### src/rtl/ps2_scancode_decoder.sv
// PS/2 set-2 keyboard receiver: filtered pin sampling, frame FSM, E0/F0 prefix resolution.
// Optional PS2_PAUSE_KEY_EN collapses the E1 Pause sequence into a press/release pair of E0-77 events.
module ps2_scancode_decoder #(
  parameter int FILTER_LEN     = 8,
  parameter int TIMEOUT_CYCLES = 56000
) (
  input  logic       clk,
  input  logic       rst,
  input  logic       ps2clk_in,
  input  logic       ps2data_in,
  output logic       scan_received,
  output logic [7:0] scancode,
  output logic       extended,
  output logic       released,
  output logic       frame_error
);

  localparam logic [15:0] TO_LAST = 16'(TIMEOUT_CYCLES - 1);

  typedef enum logic [1:0] {
    RX_IDLE,
    RX_DATA,
    RX_PARITY,
    RX_STOP
  } rx_state_e;

`ifdef PS2_PAUSE_KEY_EN
  typedef enum logic [2:0] {
    P_NONE, P1, P2, P3, P4, P5, P6, P7
  } pause_state_e;

  pause_state_e pause_q, pause_d;
  logic [7:0]   pause_expect;
  pause_state_e pause_next;
`endif

  logic [1:0]            clk_sync_q, clk_sync_d;
  logic [1:0]            data_sync_q, data_sync_d;
  logic [FILTER_LEN-1:0] filt_hist_q, filt_hist_d;
  logic                  filt_clk_q, filt_clk_d;
  logic                  fall;
  logic                  data_bit;

  rx_state_e   rx_state_q, rx_state_d;
  logic [2:0]  bitcnt_q, bitcnt_d;
  logic [7:0]  shift_q, shift_d;
  logic        parity_q, parity_d;
  logic [15:0] to_cnt_q, to_cnt_d;
  logic        byte_valid_q, byte_valid_d;
  logic        rx_err;

  logic       ext_pend_q, ext_pend_d;
  logic       rel_pend_q, rel_pend_d;
  logic       scan_received_q, scan_received_d;
  logic [7:0] scancode_q, scancode_d;
  logic       extended_q, extended_d;
  logic       released_q, released_d;
  logic       frame_error_q, frame_error_d;
  logic       normal_byte;

  // Input conditioning: the clock only changes level after FILTER_LEN agreeing samples.
  always_comb begin
    clk_sync_d  = {clk_sync_q[0], ps2clk_in};
    data_sync_d = {data_sync_q[0], ps2data_in};
    filt_hist_d = {filt_hist_q[FILTER_LEN-2:0], clk_sync_q[1]};
    filt_clk_d  = filt_clk_q;
    if (filt_hist_q == '0) begin
      filt_clk_d = 1'b0;
    end else if (&filt_hist_q) begin
      filt_clk_d = 1'b1;
    end
    fall     = filt_clk_q & ~filt_clk_d;
    data_bit = data_sync_q[1];
  end

  always_comb begin
    rx_state_d   = rx_state_q;
    bitcnt_d     = bitcnt_q;
    shift_d      = shift_q;
    parity_d     = parity_q;
    byte_valid_d = 1'b0;
    rx_err       = 1'b0;
    to_cnt_d     = to_cnt_q + 16'd1;
    if (fall || rx_state_q == RX_IDLE) begin
      to_cnt_d = '0;
    end
    case (rx_state_q)
      RX_IDLE: begin
        if (fall && !data_bit) begin
          rx_state_d = RX_DATA;
          bitcnt_d   = '0;
          shift_d    = '0;
        end
      end
      RX_DATA: begin
        if (fall) begin
          shift_d  = {data_bit, shift_q[7:1]};
          bitcnt_d = bitcnt_q + 3'd1;
          if (bitcnt_q == 3'd7) begin
            rx_state_d = RX_PARITY;
          end
        end
      end
      RX_PARITY: begin
        if (fall) begin
          parity_d   = data_bit;
          rx_state_d = RX_STOP;
        end
      end
      RX_STOP: begin
        if (fall) begin
          rx_state_d = RX_IDLE;
          if (data_bit && (^{shift_q, parity_q})) begin
            byte_valid_d = 1'b1;
          end else begin
            rx_err = 1'b1;
          end
        end
      end
      default: rx_state_d = RX_IDLE;
    endcase
    // A fall in the same cycle wins over the timeout.
    if (rx_state_q != RX_IDLE && !fall && to_cnt_q == TO_LAST) begin
      rx_err     = 1'b1;
      rx_state_d = RX_IDLE;
    end
    frame_error_d = rx_err;
  end

`ifdef PS2_PAUSE_KEY_EN
  always_comb begin
    pause_expect = 8'hE1;
    pause_next   = P1;
    case (pause_q)
      P_NONE: begin pause_expect = 8'hE1; pause_next = P1;     end
      P1:     begin pause_expect = 8'h14; pause_next = P2;     end
      P2:     begin pause_expect = 8'h77; pause_next = P3;     end
      P3:     begin pause_expect = 8'hE1; pause_next = P4;     end
      P4:     begin pause_expect = 8'hF0; pause_next = P5;     end
      P5:     begin pause_expect = 8'h14; pause_next = P6;     end
      P6:     begin pause_expect = 8'hF0; pause_next = P7;     end
      P7:     begin pause_expect = 8'h77; pause_next = P_NONE; end
      default: begin pause_expect = 8'hE1; pause_next = P1;    end
    endcase
  end
`endif

  always_comb begin
    ext_pend_d      = ext_pend_q;
    rel_pend_d      = rel_pend_q;
    scan_received_d = 1'b0;
    scancode_d      = scancode_q;
    extended_d      = extended_q;
    released_d      = released_q;
    normal_byte     = byte_valid_q;
`ifdef PS2_PAUSE_KEY_EN
    pause_d = pause_q;
    if (byte_valid_q) begin
      if (shift_q == pause_expect) begin
        normal_byte = 1'b0;
        ext_pend_d  = 1'b0;
        rel_pend_d  = 1'b0;
        pause_d     = pause_next;
        if (pause_q == P2 || pause_q == P7) begin
          scan_received_d = 1'b1;
          scancode_d      = 8'h77;
          extended_d      = 1'b1;
          released_d      = (pause_q == P7);
        end
      end else if (shift_q == 8'hE1) begin
        // Broken sequence restarting on E1 begins a fresh Pause match.
        normal_byte = 1'b0;
        ext_pend_d  = 1'b0;
        rel_pend_d  = 1'b0;
        pause_d     = P1;
      end else begin
        pause_d = P_NONE;
      end
    end
`endif
    if (normal_byte) begin
      if (shift_q == 8'hE0) begin
        ext_pend_d = 1'b1;
      end else if (shift_q == 8'hF0) begin
        rel_pend_d = 1'b1;
      end else if (!ext_pend_q && !rel_pend_q &&
                   (shift_q == 8'hAA || shift_q == 8'hFA || shift_q == 8'hEE ||
                    shift_q == 8'hFE || shift_q == 8'h00 || shift_q == 8'hFF)) begin
        ext_pend_d = 1'b0;
      end else if (ext_pend_q && (shift_q == 8'h12 || shift_q == 8'h59)) begin
        ext_pend_d = 1'b0;
        rel_pend_d = 1'b0;
      end else begin
        scan_received_d = 1'b1;
        scancode_d      = shift_q;
        extended_d      = ext_pend_q;
        released_d      = rel_pend_q;
        ext_pend_d      = 1'b0;
        rel_pend_d      = 1'b0;
      end
    end
    if (rx_err) begin
      ext_pend_d = 1'b0;
      rel_pend_d = 1'b0;
`ifdef PS2_PAUSE_KEY_EN
      pause_d = P_NONE;
`endif
    end
  end

  always_ff @(posedge clk) begin
    if (rst) begin
      clk_sync_q      <= 2'b11;
      data_sync_q     <= 2'b11;
      filt_hist_q     <= '1;
      filt_clk_q      <= 1'b1;
      rx_state_q      <= RX_IDLE;
      bitcnt_q        <= '0;
      shift_q         <= '0;
      parity_q        <= 1'b0;
      to_cnt_q        <= '0;
      byte_valid_q    <= 1'b0;
      ext_pend_q      <= 1'b0;
      rel_pend_q      <= 1'b0;
      scan_received_q <= 1'b0;
      scancode_q      <= '0;
      extended_q      <= 1'b0;
      released_q      <= 1'b0;
      frame_error_q   <= 1'b0;
`ifdef PS2_PAUSE_KEY_EN
      pause_q         <= P_NONE;
`endif
    end else begin
      clk_sync_q      <= clk_sync_d;
      data_sync_q     <= data_sync_d;
      filt_hist_q     <= filt_hist_d;
      filt_clk_q      <= filt_clk_d;
      rx_state_q      <= rx_state_d;
      bitcnt_q        <= bitcnt_d;
      shift_q         <= shift_d;
      parity_q        <= parity_d;
      to_cnt_q        <= to_cnt_d;
      byte_valid_q    <= byte_valid_d;
      ext_pend_q      <= ext_pend_d;
      rel_pend_q      <= rel_pend_d;
      scan_received_q <= scan_received_d;
      scancode_q      <= scancode_d;
      extended_q      <= extended_d;
      released_q      <= released_d;
      frame_error_q   <= frame_error_d;
`ifdef PS2_PAUSE_KEY_EN
      pause_q         <= pause_d;
`endif
    end
  end

  assign scan_received = scan_received_q;
  assign scancode      = scancode_q;
  assign extended      = extended_q;
  assign released      = released_q;
  assign frame_error   = frame_error_q;

endmodule

### config.mk
export PLATFORM = asap7
export DESIGN_NAME = ps2_scancode_decoder
export DESIGN_NICKNAME = d
export VERILOG_FILES = /design/src/rtl/ps2_scancode_decoder.sv
export SDC_FILE = /design/constraint.sdc
export NUM_CORES = 1
export LEC_CHECK = 0
export ABC_AREA = 1
export CAP_MARGIN = 20
export CORE_MARGIN = 1
export CORE_UTILIZATION = 30
export CORNER = WC
export CTS_BUF_LIST = BUFx8_ASAP7_75t_R
export DETAILED_ROUTE_END_ITERATION = 7
export DONT_BUFFER_PORTS = 1
export PLACE_DENSITY_LB_ADDON = 0.25
export SETUP_SLACK_MARGIN = 2.0
export SYNTH_ARGS = -nofsm -noshare
export SYNTH_HDL_FRONTEND = slang
export SYNTH_SLANG_ARGS = --single-unit
### constraint.sdc
# times in ps, capacitances in fF
create_clock -name clk -period 406 [get_ports clk]
set_clock_uncertainty 5 [all_clocks]
set_input_delay 40.6 -clock clk [delete_from_list [all_inputs] [get_ports clk]]
set_output_delay 40.6 -clock clk [all_outputs]
set_load 5 [all_outputs]
# After elaboration in Yosys (flattened, before gate mapping)
# Cells that the tools add are included.
word_totals:
  out_inout_bits: 12
  reg_bits: 58
  in_bits: 4
classes:
  reduce_logical: 36
  addsub: 2
  bitwise: 9
  n_mux: 24
  n_eq_ne: 21
op_table:
  columns: ["operator", "count"]
  rows:
  - ["$eq 8x8->1 const B", 7]
  - ["$add 16x1->16 const B", 1]
  - ["$eq 16x16->1 const B", 1]
  - ["$logic_not 8->1", 2]
  - ["$mux 8", 2]
  - ["$pmux 8 s2", 1]
  - ["$mux 1", 12]
  - ["$ne 2x2->1 const B", 6]
  - ["$mux 2", 5]
  - ["$reduce_and 5->1", 2]
  - ["$reduce_xor 9->1", 1]
  - ["$eq 8x5->1 const B", 1]
  - ["$eq 8x7->1 const B", 1]
  - ["$not 1->1", 8]
  - ["$pmux 2 s4", 1]
  - ["$reduce_and 8->1", 1]
  - ["$logic_and 1x1->1", 7]
  - ["$logic_or 1x1->1", 7]
  - ["$mux 3", 2]
  - ["$pmux 3 s2", 1]
  - ["$reduce_and 3->1", 2]
  - ["$reduce_or 2->1", 3]
  - ["$reduce_or 5->1", 1]
  - ["$eq 2x2->1 const B", 2]
  - ["10 further kinds", 15]

# Logic depth before layout (Yosys ltp)
# Gate-level depths: netlist of run 1.
logic_depth:
  ltp_word: 10
  mapped_depth: 10

# Worst setup path after synthesis of run 1
# No wires, ideal clock.
synth_timing:
  path_type: "reg2reg"
  from: "reg shift_q[2]"
  to: "reg scan_received_q (netlist: scan_received)"
  stages_incl_launch_ff: 8
  setup_slack_ps: 17.7
  setup_time_ps: 29.1
  arrival_ps: 354.1
  path_buffers: 1
  period_less_slack_ps: 388.3
  path_cell_list: "DFFHQNx1 -> INVx2 -> AO21x1 -> NAND3x2 -> NOR2x2 -> INVx2 -> BUFx12f -> AND3x2"
synth_between:
  elab_chain_len: 8
  word_cells_on_any_way: 20
  cone_classes: "eq/ne: 9; mux: 1; reduce/logical: 10"
synth_rtl:
  columns: ["item", "line", "rtl"]
  rows:
  - ["start: declaration", "46", "logic [7:0] shift_q, shift_d;"]
  - ["start signal: assignment", "240", "shift_q <= shift_d;"]
  - ["$eq 8x8->1", "187", "(shift_q == 8'hAA || shift_q == 8'hFA || shift_q == 8'hEE ||"]
  - ["$logic_or 1x1->1 (3 in a row)", "187", null]
  - ["$logic_or 1x1->1 (2 in a row)", "188", "shift_q == 8'hFE || shift_q == 8'h00 || shift_q == 8'hFF)) begin"]
  - ["$logic_and 1x1->1", "186", "end else if (!ext_pend_q && !rel_pend_q &&"]
  - ["$reduce_or 5->1 (no source line)", null, null]
  - ["end signal: assignment", "246", "scan_received_q <= scan_received_d;"]
  - ["end: declaration", "54", "logic scan_received_q, scan_received_d;"]
# Several ways; a longest one is shown, not always the timed one.
# A chain may end at the register's enable or synchronous reset.

# Worst setup path in the final report of run 1
layout_timing:
  from: "reg shift_q[4]"
  to: "reg frame_error_q (netlist: frame_error)"
layout_between:
  elab_chain_len: 6
layout_rtl:
  columns: ["item", "line", "rtl"]
  rows:
  - ["$reduce_xor 9->1", "113", "if (data_bit && (^{shift_q, parity_q})) begin"]
  - ["$logic_and 1x1->1", "113", null]
  - ["$mux 1", "113", null]
  - ["$mux 1", "111", "if (fall) begin"]
  - ["$mux 1", "87", "case (rx_state_q)"]
  - ["$mux 1", "123", "if (rx_state_q != RX_IDLE && !fall && to_cnt_q == TO_LAST) begin"]
  - ["end signal: assignment", "250", "frame_error_q <= frame_error_d;"]
  - ["end: declaration", "58", "logic frame_error_q, frame_error_d;"]
# No other way between the ends.

==> impl_metrics.json, run 1 <==
{
  "run_status": "finished with violations",
  "violations": "hold timing",
  "port_buffers": 0,
  "nFillCells": 693,
  "critPathArrivalTime_ps": 444,
  "rsz0062_at_grt": "yes",
  "area_growth_pct": 16.1,
  "antenna_cells": 0,
  "root_buffer": "BUFx8",
  "highest_layer": "M5",
  "register_area_um2": 16.9,
  "ys_top_cells_by_area": "DFFHQNx1, NAND2x1, NOR2x1, AOI21x1, AND3x1",
  "die_height_um": 14.2,
  "finalHoldViolCount": 14,
  "syn_inst": 355,
  "grt_pass1_vias": 2692,
  "clkLatencyLatePin_ps": 77,
  "worstPathMaxFanout": 4,
  "routed_wl_um": 703,
  "clkPwrFrac": 0.477,
  "p_per_area_mw_per_mm2": 5140,
  "clk_path_buf_depth": 2,
  "ant_nets": 0,
  "multi_input_area_um2": 23.4,
  "nNetsFinal": 405,
  "fmax_mhz": 2550,
  "setup_viol": 0,
  "htreeDepth": 3,
  "yosys_warnings": 1,
  "grt_start_max_net_pins": 20,
  "drc_errors": 0,
  "utilization": 0.358,
  "comb_power_share": 0.018,
  "wl_per_cell_um": 1.42,
  "synthFlopType": "DFFHQNx1",
  "layout-drive-gt1-share": 0.313,
  "clock_sinks": 58,
  "start_util": 0.308,
  "synth_top_cells_by_count": "DFFHQNx1, NAND2x1, INVx1",
  "worstSetupStartpointType": "flop",
  "syn-num-nets": 359,
  "grt_usage": 0.0469,
  "num_rows": 44,
  "die-width_um": 14.2,
  "synth.ff_latch_count": 58,
  "sequentialPowerShare": 0.505,
  "min_period_over_period": 0.966,
  "worstSetupEndpointType": "flop",
  "ys_seq_area_frac": 0.380,
  "synth_top_area_share": 0.380,
  "cts_buffers": 9,
  "yosysUniqueCellTypes": 28,
  "whs_ps": -45.0,
  "grt_pass1_wl_mm": 1.19,
  "core_area_um2": 144,
  "syn-cell-area_um2": 44.5,
  "vias_per_cell": 5.68,
  "wl_m4_um": 40,
  "overflow": 0,
  "cts_hold_buf": 12,
  "p_int_w": 0.000202,
  "first_pass_iters": 2,
  "drtIter0Drc": 23,
  "vias": 2804,
  "max_cap_violations": 0,
  "worstMarginPinSlew_ps": 154,
  "place.gp.congestion": 0.492,
  "cts_tree": "done",
  "dr_wl_m3_um": 328,
  "critical_path_class": "reg -> reg",
  "post-route-min-period_ps": 392,
  "syn_area_per_cell_um2": 0.125,
  "hpwlAfterDp_um": 515,
  "slew_viol_final": 0,
  "crit_required_ps": 457,
  "min_path_type": "in -> reg",
  "io_pins": 16,
  "power.switching_w": 0.0000629,
  "m2Wirelength_um": 320,
  "synthArstFlopShare": 0,
  "die_area_um2": 201,
  "peakVddDrop_mv": 1.70,
  "yosysMostFrequentCell": "DFFHQNx1",
  "max_slew_margin": 0.520,
  "static-leakage-power_nw": 712,
  "yosys.area.top_type": "DFFHQNx1",
  "switching_share": 0.237,
  "cts.clk_slew.worst_paths_ps": 23
}
layout by cell type (no fill, tap or decap), types with 5 or more instances in the layout:
master / n
BUFx6f: 6
AO21x1: 20
BUFx8: 9
NAND3x1: 10
BUFx2: 38
INVx2: 8
OAI21x1: 9
INVx1: 43
OR3x1: 5
BUFx3: 5
NAND2x1: 49
AOI21x1: 19
XOR2x2: 9
DFFHQNx1: 57
OA21x2: 15
AND2x2: 14
AND3x1: 25
NOR2x1: 31
state kept, by name, indices dropped and copies added, names as in the netlist, 2 cells and up:
name / cells
to_cnt_q: 16
shift_q: 8
filt_hist_q: 8
data_sync_q: 2
bitcnt_q: 3
rx_state_q: 2
scancode: 8
clk_sync_q: 2
routing by layer:
metal	global-route usage	vias up
M1	-	1219
M2	0.102	1494
M3	0.0900	76
M4	0.0250	15
M5	0.0126	0
M6	0	0
M7	0	-
per-stage QoR:
step / setup TNS [ps] / area, µm² / setup slack [ps] / std cells / power (W)
floorplan: 0 / 44.5 / 17.7 / 355 / 0.000143
global placement: -0.232 / 48.0 / -0.232 / 460 / 0.000142
detailed placement: 0 / 48.0 / 3.31 / 460 / 0.000142
CTS: 0 / 51.1 / 5.20 / 488 / 0.000268
global route: -2.38 / 51.7 / -2.38 / 494 / 0.000273
finish: 0 / 51.7 / 13.7 / 494 / 0.000266
power groups by stage:
stage	logic, W	registers [W]	clock network, W
final	0.00000469	0.000134	0.000127
after global routing	0.00000493	0.000134	0.000134
after CTS	0.00000471	0.000134	0.000129
after detailed placement	0.00000371	0.000139	0
after global placement	0.00000372	0.000139	0
after floorplan	0.00000427	0.000139	0
layout make-up:
cell class | instances | area share
Clock buffer | 9 | 0.0304
Inverter | 53 | 0.0482
Sequential cell | 58 | 0.327
Clock inverter | 7 | 0.0127
Tap cell | 88 | 0.0496
Timing Repair Buffer | 49 | 0.0789
Multi-Input combinational cell | 230 | 0.453
critical path, cell delays in order (launching register included):
cell and delay [ps]:
DFFHQNx1 97, BUFx2 53, XOR2x2 56, XOR2x2 44, INVx1 17, NAND2x1 18
AOI21x1 36, INVx1 24, AOI21x1 20
path summary, 6_finish.rpt:
path,start,endpoint,slack [ps],depth (start not counted)
setup reg to reg,shift_q[4],frame_error,14,8
hold reg to reg,data_sync_q[0],data_sync_q[1],61,1
setup / recovery,shift_q[4],frame_error,14,8
hold / removal,rst,frame_error,-45,1
kinds of logic after synthesis:
group | synth area share
buffers and inverters | 0.0956
XOR/XNOR | 0.0324
flip-flops | 0.380
AO/OA/AOI/OAI | 0.149
AND/OR/NAND/NOR | 0.343
repair_timing:
item                                    CTS  global route
endpoints found under the setup margin    1            12
resized for setup                         1             4
setup buffers                             0             6
hold endpoints to repair                 22            14
pin swaps                                 0             3
Power figures use the tool's default switching activity.
==> inputs of run 2 (changes only) <==
Settings changed: REMOVE_ABC_BUFFERS set to 1.
==> impl_metrics.json, run 2 (synthesized netlist as in run 1, its figures left out) <==
{
  "core_area_um2": 144,
  "first_pass_iters": 2,
  "final_cell_mix": "DFFHQNx1, NAND2x1, BUFx2, INVx1, NOR2x1",
  "nNetsFinal": 409,
  "finalInstanceArea_um2": 52.1,
  "overflow": 0,
  "place_worst_setup_slack_ps": 6.30,
  "area_growth_pct": 16.9,
  "peakVddDrop_mv": 1.36,
  "num_rows": 44,
  "crit_required_ps": 453,
  "ant_nets": 0,
  "r2r_setup_slack_ps": 9,
  "drtIter0Drc": 38,
  "cp.buffers_inverters": 2,
  "fmax_mhz": 2520,
  "io_pins": 16,
  "min_path_type": "in -> reg",
  "htreeDepth": 3,
  "grt_usage": 0.0502,
  "fin_cells": 498,
  "root_buffer": "BUFx8",
  "clk_path_buf_depth": 2,
  "antenna_cells": 0,
  "setup_viol": 0,
  "port_buffers": 0,
  "setup_ws_ps": 8.81,
  "min_period_over_period": 0.978,
  "grt_start_max_net_pins": 15,
  "vias_per_cell": 5.62,
  "whs_ps": 11.5,
  "static-leakage-power_nw": 715,
  "start_util": 0.308,
  "regMostFlops": "to_cnt_q",
  "slowest_stage": "DFFHQNx2",
  "die_height_um": 14.2,
  "max_cap_violations": 0,
  "routed_wl_um": 733,
  "hpwlAfterDp_um": 547,
  "post-route-min-period_ps": 397,
  "cp_slowest_stage_delay_ps": 120,
  "finalHoldViolCount": 0,
  "run_status": "complete, no violations",
  "critPathArrivalTime_ps": 444,
  "worstPathMaxFanout": 8,
  "slew_viol_final": 0,
  "clock_sinks": 58,
  "wl_per_cell_um": 1.47,
  "clkLatencyLatePin_ps": 77,
  "grt_pass1_wl_mm": 1.23,
  "die-width_um": 14.2,
  "vias": 2797,
  "critical_path_class": "reg -> reg",
  "p_per_area_mw_per_mm2": 5130,
  "final_common_cell": "DFFHQNx1",
  "max_slew_margin": 0.522,
  "die_area_um2": 201,
  "cpLargestDelayFamily": "flip-flops",
  "placed_area_um2": 48.0,
  "cts_buffers": 9,
  "cts.clk_slew.worst_paths_ps": 23,
  "dpl.cell_count": 461,
  "utilization": 0.361,
  "rsz0062_at_grt": "yes",
  "path_cells": "NAND2x1, AOI21x1, NOR2x1, NAND2x1, NOR2x2, INVx2, BUFx3, AO21x1, AOI21x1",
  "drc_errors": 0,
  "grt_pass1_vias": 2778,
  "place.gp.congestion": 0.497,
  "cts_tree": "done",
  "largest_reg_flops": 16,
  "worstMarginPinSlew_ps": 153,
  "layout-drive-gt1-share": 0.327,
  "worstSetupStartpointType": "flop",
  "worstSetupEndpointType": "flop"
}
[run 2: cell count changes in the layout (fill, tap and decap cells not counted), sizes merged]
cell  change
BUF       +5
INV       -1
[run 2: per-layer routing]
metal	wire length (µm)	GRT usage
M2	315	0.107
M3	351	0.0955
M4	41	0.0175
M5	25	0.0265
M6	0	0
M7	0	0
[run 2: worst reg2reg max path: cells and delay by family, from the launching register on]
kind            cells  stage delay (ps)
compound gates      3               78
buf+inv             2               53
flops               1              120
simple gates        4              117
[run 2: per-stage QoR]
| stage | TNS (ps) | total power, W |
|---|---|---|
| 2_1_floorplan | -50.7 | 0.000142 |
| 3_3_place_gp | 0 | 0.000142 |
| 3_5_place_dp | 0 | 0.000142 |
| 4_1_cts | 0 | 0.000270 |
| 5_1_grt | -40.3 | 0.000274 |
| 6_report | 0 | 0.000267 |
[run 2: final timing paths]
kind                                      from              to  cells past startpoint
worst min-delay path                       rst    to_cnt_q[11]                      3
worst max register to register      shift_q[2]     scancode[5]                      9
worst max-delay path                shift_q[2]     scancode[5]                      9
worst min register to register  data_sync_q[0]  data_sync_q[1]                      1
[run 2: where the power goes]
group          switching [W]   total [W]  leakage (nW)  internal, W
clock              0.0000563    0.000127          40.8    0.0000706
combinational     0.00000303  0.00000573           518   0.00000218
sequential       0.000000332    0.000134           156     0.000134
[run 2: area by class of cell]
type,count,area [µm²]
Fill cell,741,92.3
Multi-Input combinational cell,230,23.5
Sequential cell,58,16.9
Timing Repair Buffer,53,4.29
Tap cell,88,2.57
Inverter,53,2.51
Clock buffer,10,1.75
Clock inverter,6,0.496
[run 2: what timing repair did]
| item | 4_1_cts | 5_1_grt |
|---|---|---|
| hold buffers | 15 | 0 |
| resized for setup | 0 | 8 |
| setup endpoints to repair | 0 | 16 |
| hold endpoints to repair | 20 | 0 |
| setup buffers | 0 | 6 |
==> inputs of run 3 (changes only) <==
Settings changed: PLACE_DENSITY set to 0.52, PLACE_DENSITY_LB_ADDON 0.25 to not set.
==> impl_metrics.json, run 3 (synthesized netlist as in run 1, its figures left out) <==
{
  "run_status": "complete, no violations",
  "dpl.cell_count": 463,
  "fin_cells": 494,
  "grt_usage": 0.0487,
  "die_area_um2": 201,
  "grt_pass1_wl_mm": 1.20,
  "static-leakage-power_nw": 716,
  "ant_nets": 0,
  "first_pass_iters": 2,
  "min_period_over_period": 0.973,
  "utilization": 0.358,
  "m2Wirelength_um": 323,
  "critical_path_class": "reg -> reg",
  "port_buffers": 0,
  "crit_top_cell": "AOI21x1",
  "hpwlAfterDp_um": 523,
  "drc_errors": 0,
  "cts_buffers": 9,
  "crit_required_ps": 451,
  "critPathArrivalTime_ps": 440,
  "start_util": 0.308,
  "p_total_w": 0.000266,
  "vias": 2755,
  "overflow": 0,
  "cts.clk_slew.worst_paths_ps": 23,
  "antenna_cells": 0,
  "clk_path_buf_depth": 2,
  "final_cell_mix": "DFFHQNx1, NAND2x1, INVx1, BUFx2, NOR2x1",
  "post-route-min-period_ps": 395,
  "num_rows": 44,
  "vias_per_cell": 5.58,
  "worstSetupEndpointType": "flop",
  "dr_wl_m3_um": 345,
  "clkLatencyLatePin_ps": 76,
  "setup_viol": 0,
  "cp_slowest_stage_delay_ps": 102,
  "routed_wl_um": 728,
  "die-width_um": 14.2,
  "layout-drive-gt1-share": 0.308,
  "max_cap_violations": 0,
  "finalInstanceArea_um2": 51.6,
  "core_area_um2": 144,
  "rsz0062_at_grt": "yes",
  "grt_start_max_net_pins": 19,
  "max_slew_margin": 0.484,
  "final_common_cell": "DFFHQNx1",
  "wl_m4_um": 43,
  "min_path_type": "in -> reg",
  "slowest_stage": "DFFHQNx1",
  "drtIter0Drc": 49,
  "whs_ps": 20.3,
  "fmax_mhz": 2530,
  "placed_area_um2": 48.1,
  "io_pins": 16,
  "worstMarginPinSlew_ps": 165,
  "finalHoldViolCount": 0,
  "cts_tree": "done",
  "p_per_area_mw_per_mm2": 5160,
  "worstSetupStartpointType": "flop",
  "regMostFlops": "to_cnt_q",
  "slew_viol_final": 0,
  "htreeDepth": 3,
  "peakVddDrop_mv": 1.42,
  "grt_pass1_vias": 2733,
  "place.gp.congestion": 0.505,
  "nNetsFinal": 405,
  "root_buffer": "BUFx8",
  "die_height_um": 14.2,
  "clock_sinks": 58,
  "path_cells": "INVx2, AND4x1, NAND2x1, AOI21x1, NOR2x2, BUFx6f, AO21x1, AOI21x1",
  "largest_reg_flops": 16,
  "worstPathMaxFanout": 8,
  "area_growth_pct": 15.9,
  "wl_per_cell_um": 1.47
}
-- run 3: changes by cell type in the layout (fill, tap and decap cells not counted), sizes merged --
| cell | delta |
|---|---|
| BUF | -5 |
| INV | +1 |
-- run 3: area by class of cell --
cell class,instances,area [µm²]
multi-input combinational,230,23.4
tap,88,2.57
clock inverter,7,0.656
timing repair buffer,49,4.04
fill,651,92.7
inverter,53,2.51
clock buffer,9,1.57
sequential,58,16.9
-- run 3: repair_timing --
item	in CTS	in global routing
setup buffers	0	9
endpoints found under the setup margin	0	16
hold buffers	5	0
endpoints found under the hold margin	21	0
gates resized for setup	0	7
-- run 3: through the flow --
stage / setup TNS (ps) / worst slack, ps
after detailed placement: 0 / 7.52
after CTS: 0 / 3.73
after floorplan: -50.7 / -16.6
final: 0 / 11.0
after global routing: -17.2 / -5.36
after global placement: 0 / 8.51
-- run 3: per-layer routing --
layer	GRT usage	part of all wire	up-vias
M1	-	-	1220
M2	0.104	0.44	1467
M3	0.0920	0.47	53
M4	0.0254	0.059	15
M5	0.0166	0.021	0
M6	0	0	0
M7	0	0	-
-- run 3: path summary, 6_finish.rpt --
| kind | depth (start not counted) | slack (ps) | from | to |
|---|---|---|---|---|
| setup / recovery | 8 | 11 | shift_q[1] | scancode[4] |
| hold / removal | 3 | 20 | ps2data_in | data_sync_q[0] |
| setup reg to reg | 8 | 11 | shift_q[1] | scancode[4] |
| hold reg to reg | 1 | 61 | data_sync_q[0] | data_sync_q[1] |
-- run 3: where the power goes --
group	internal, W	total, W	switching, W
Clock	0.0000664	0.000127	0.0000601
Combinational	0.00000173	0.00000537	0.00000312
Sequential	0.000134	0.000134	0.000000329
-- run 3: worst max-delay path: cells and delay by family (launching register included) --
family	cells	cell delay, ps
buffers and inverters	2	75
flip-flops	1	102
AO/OA/AOI/OAI	3	80
AND/OR/NAND/NOR	3	106
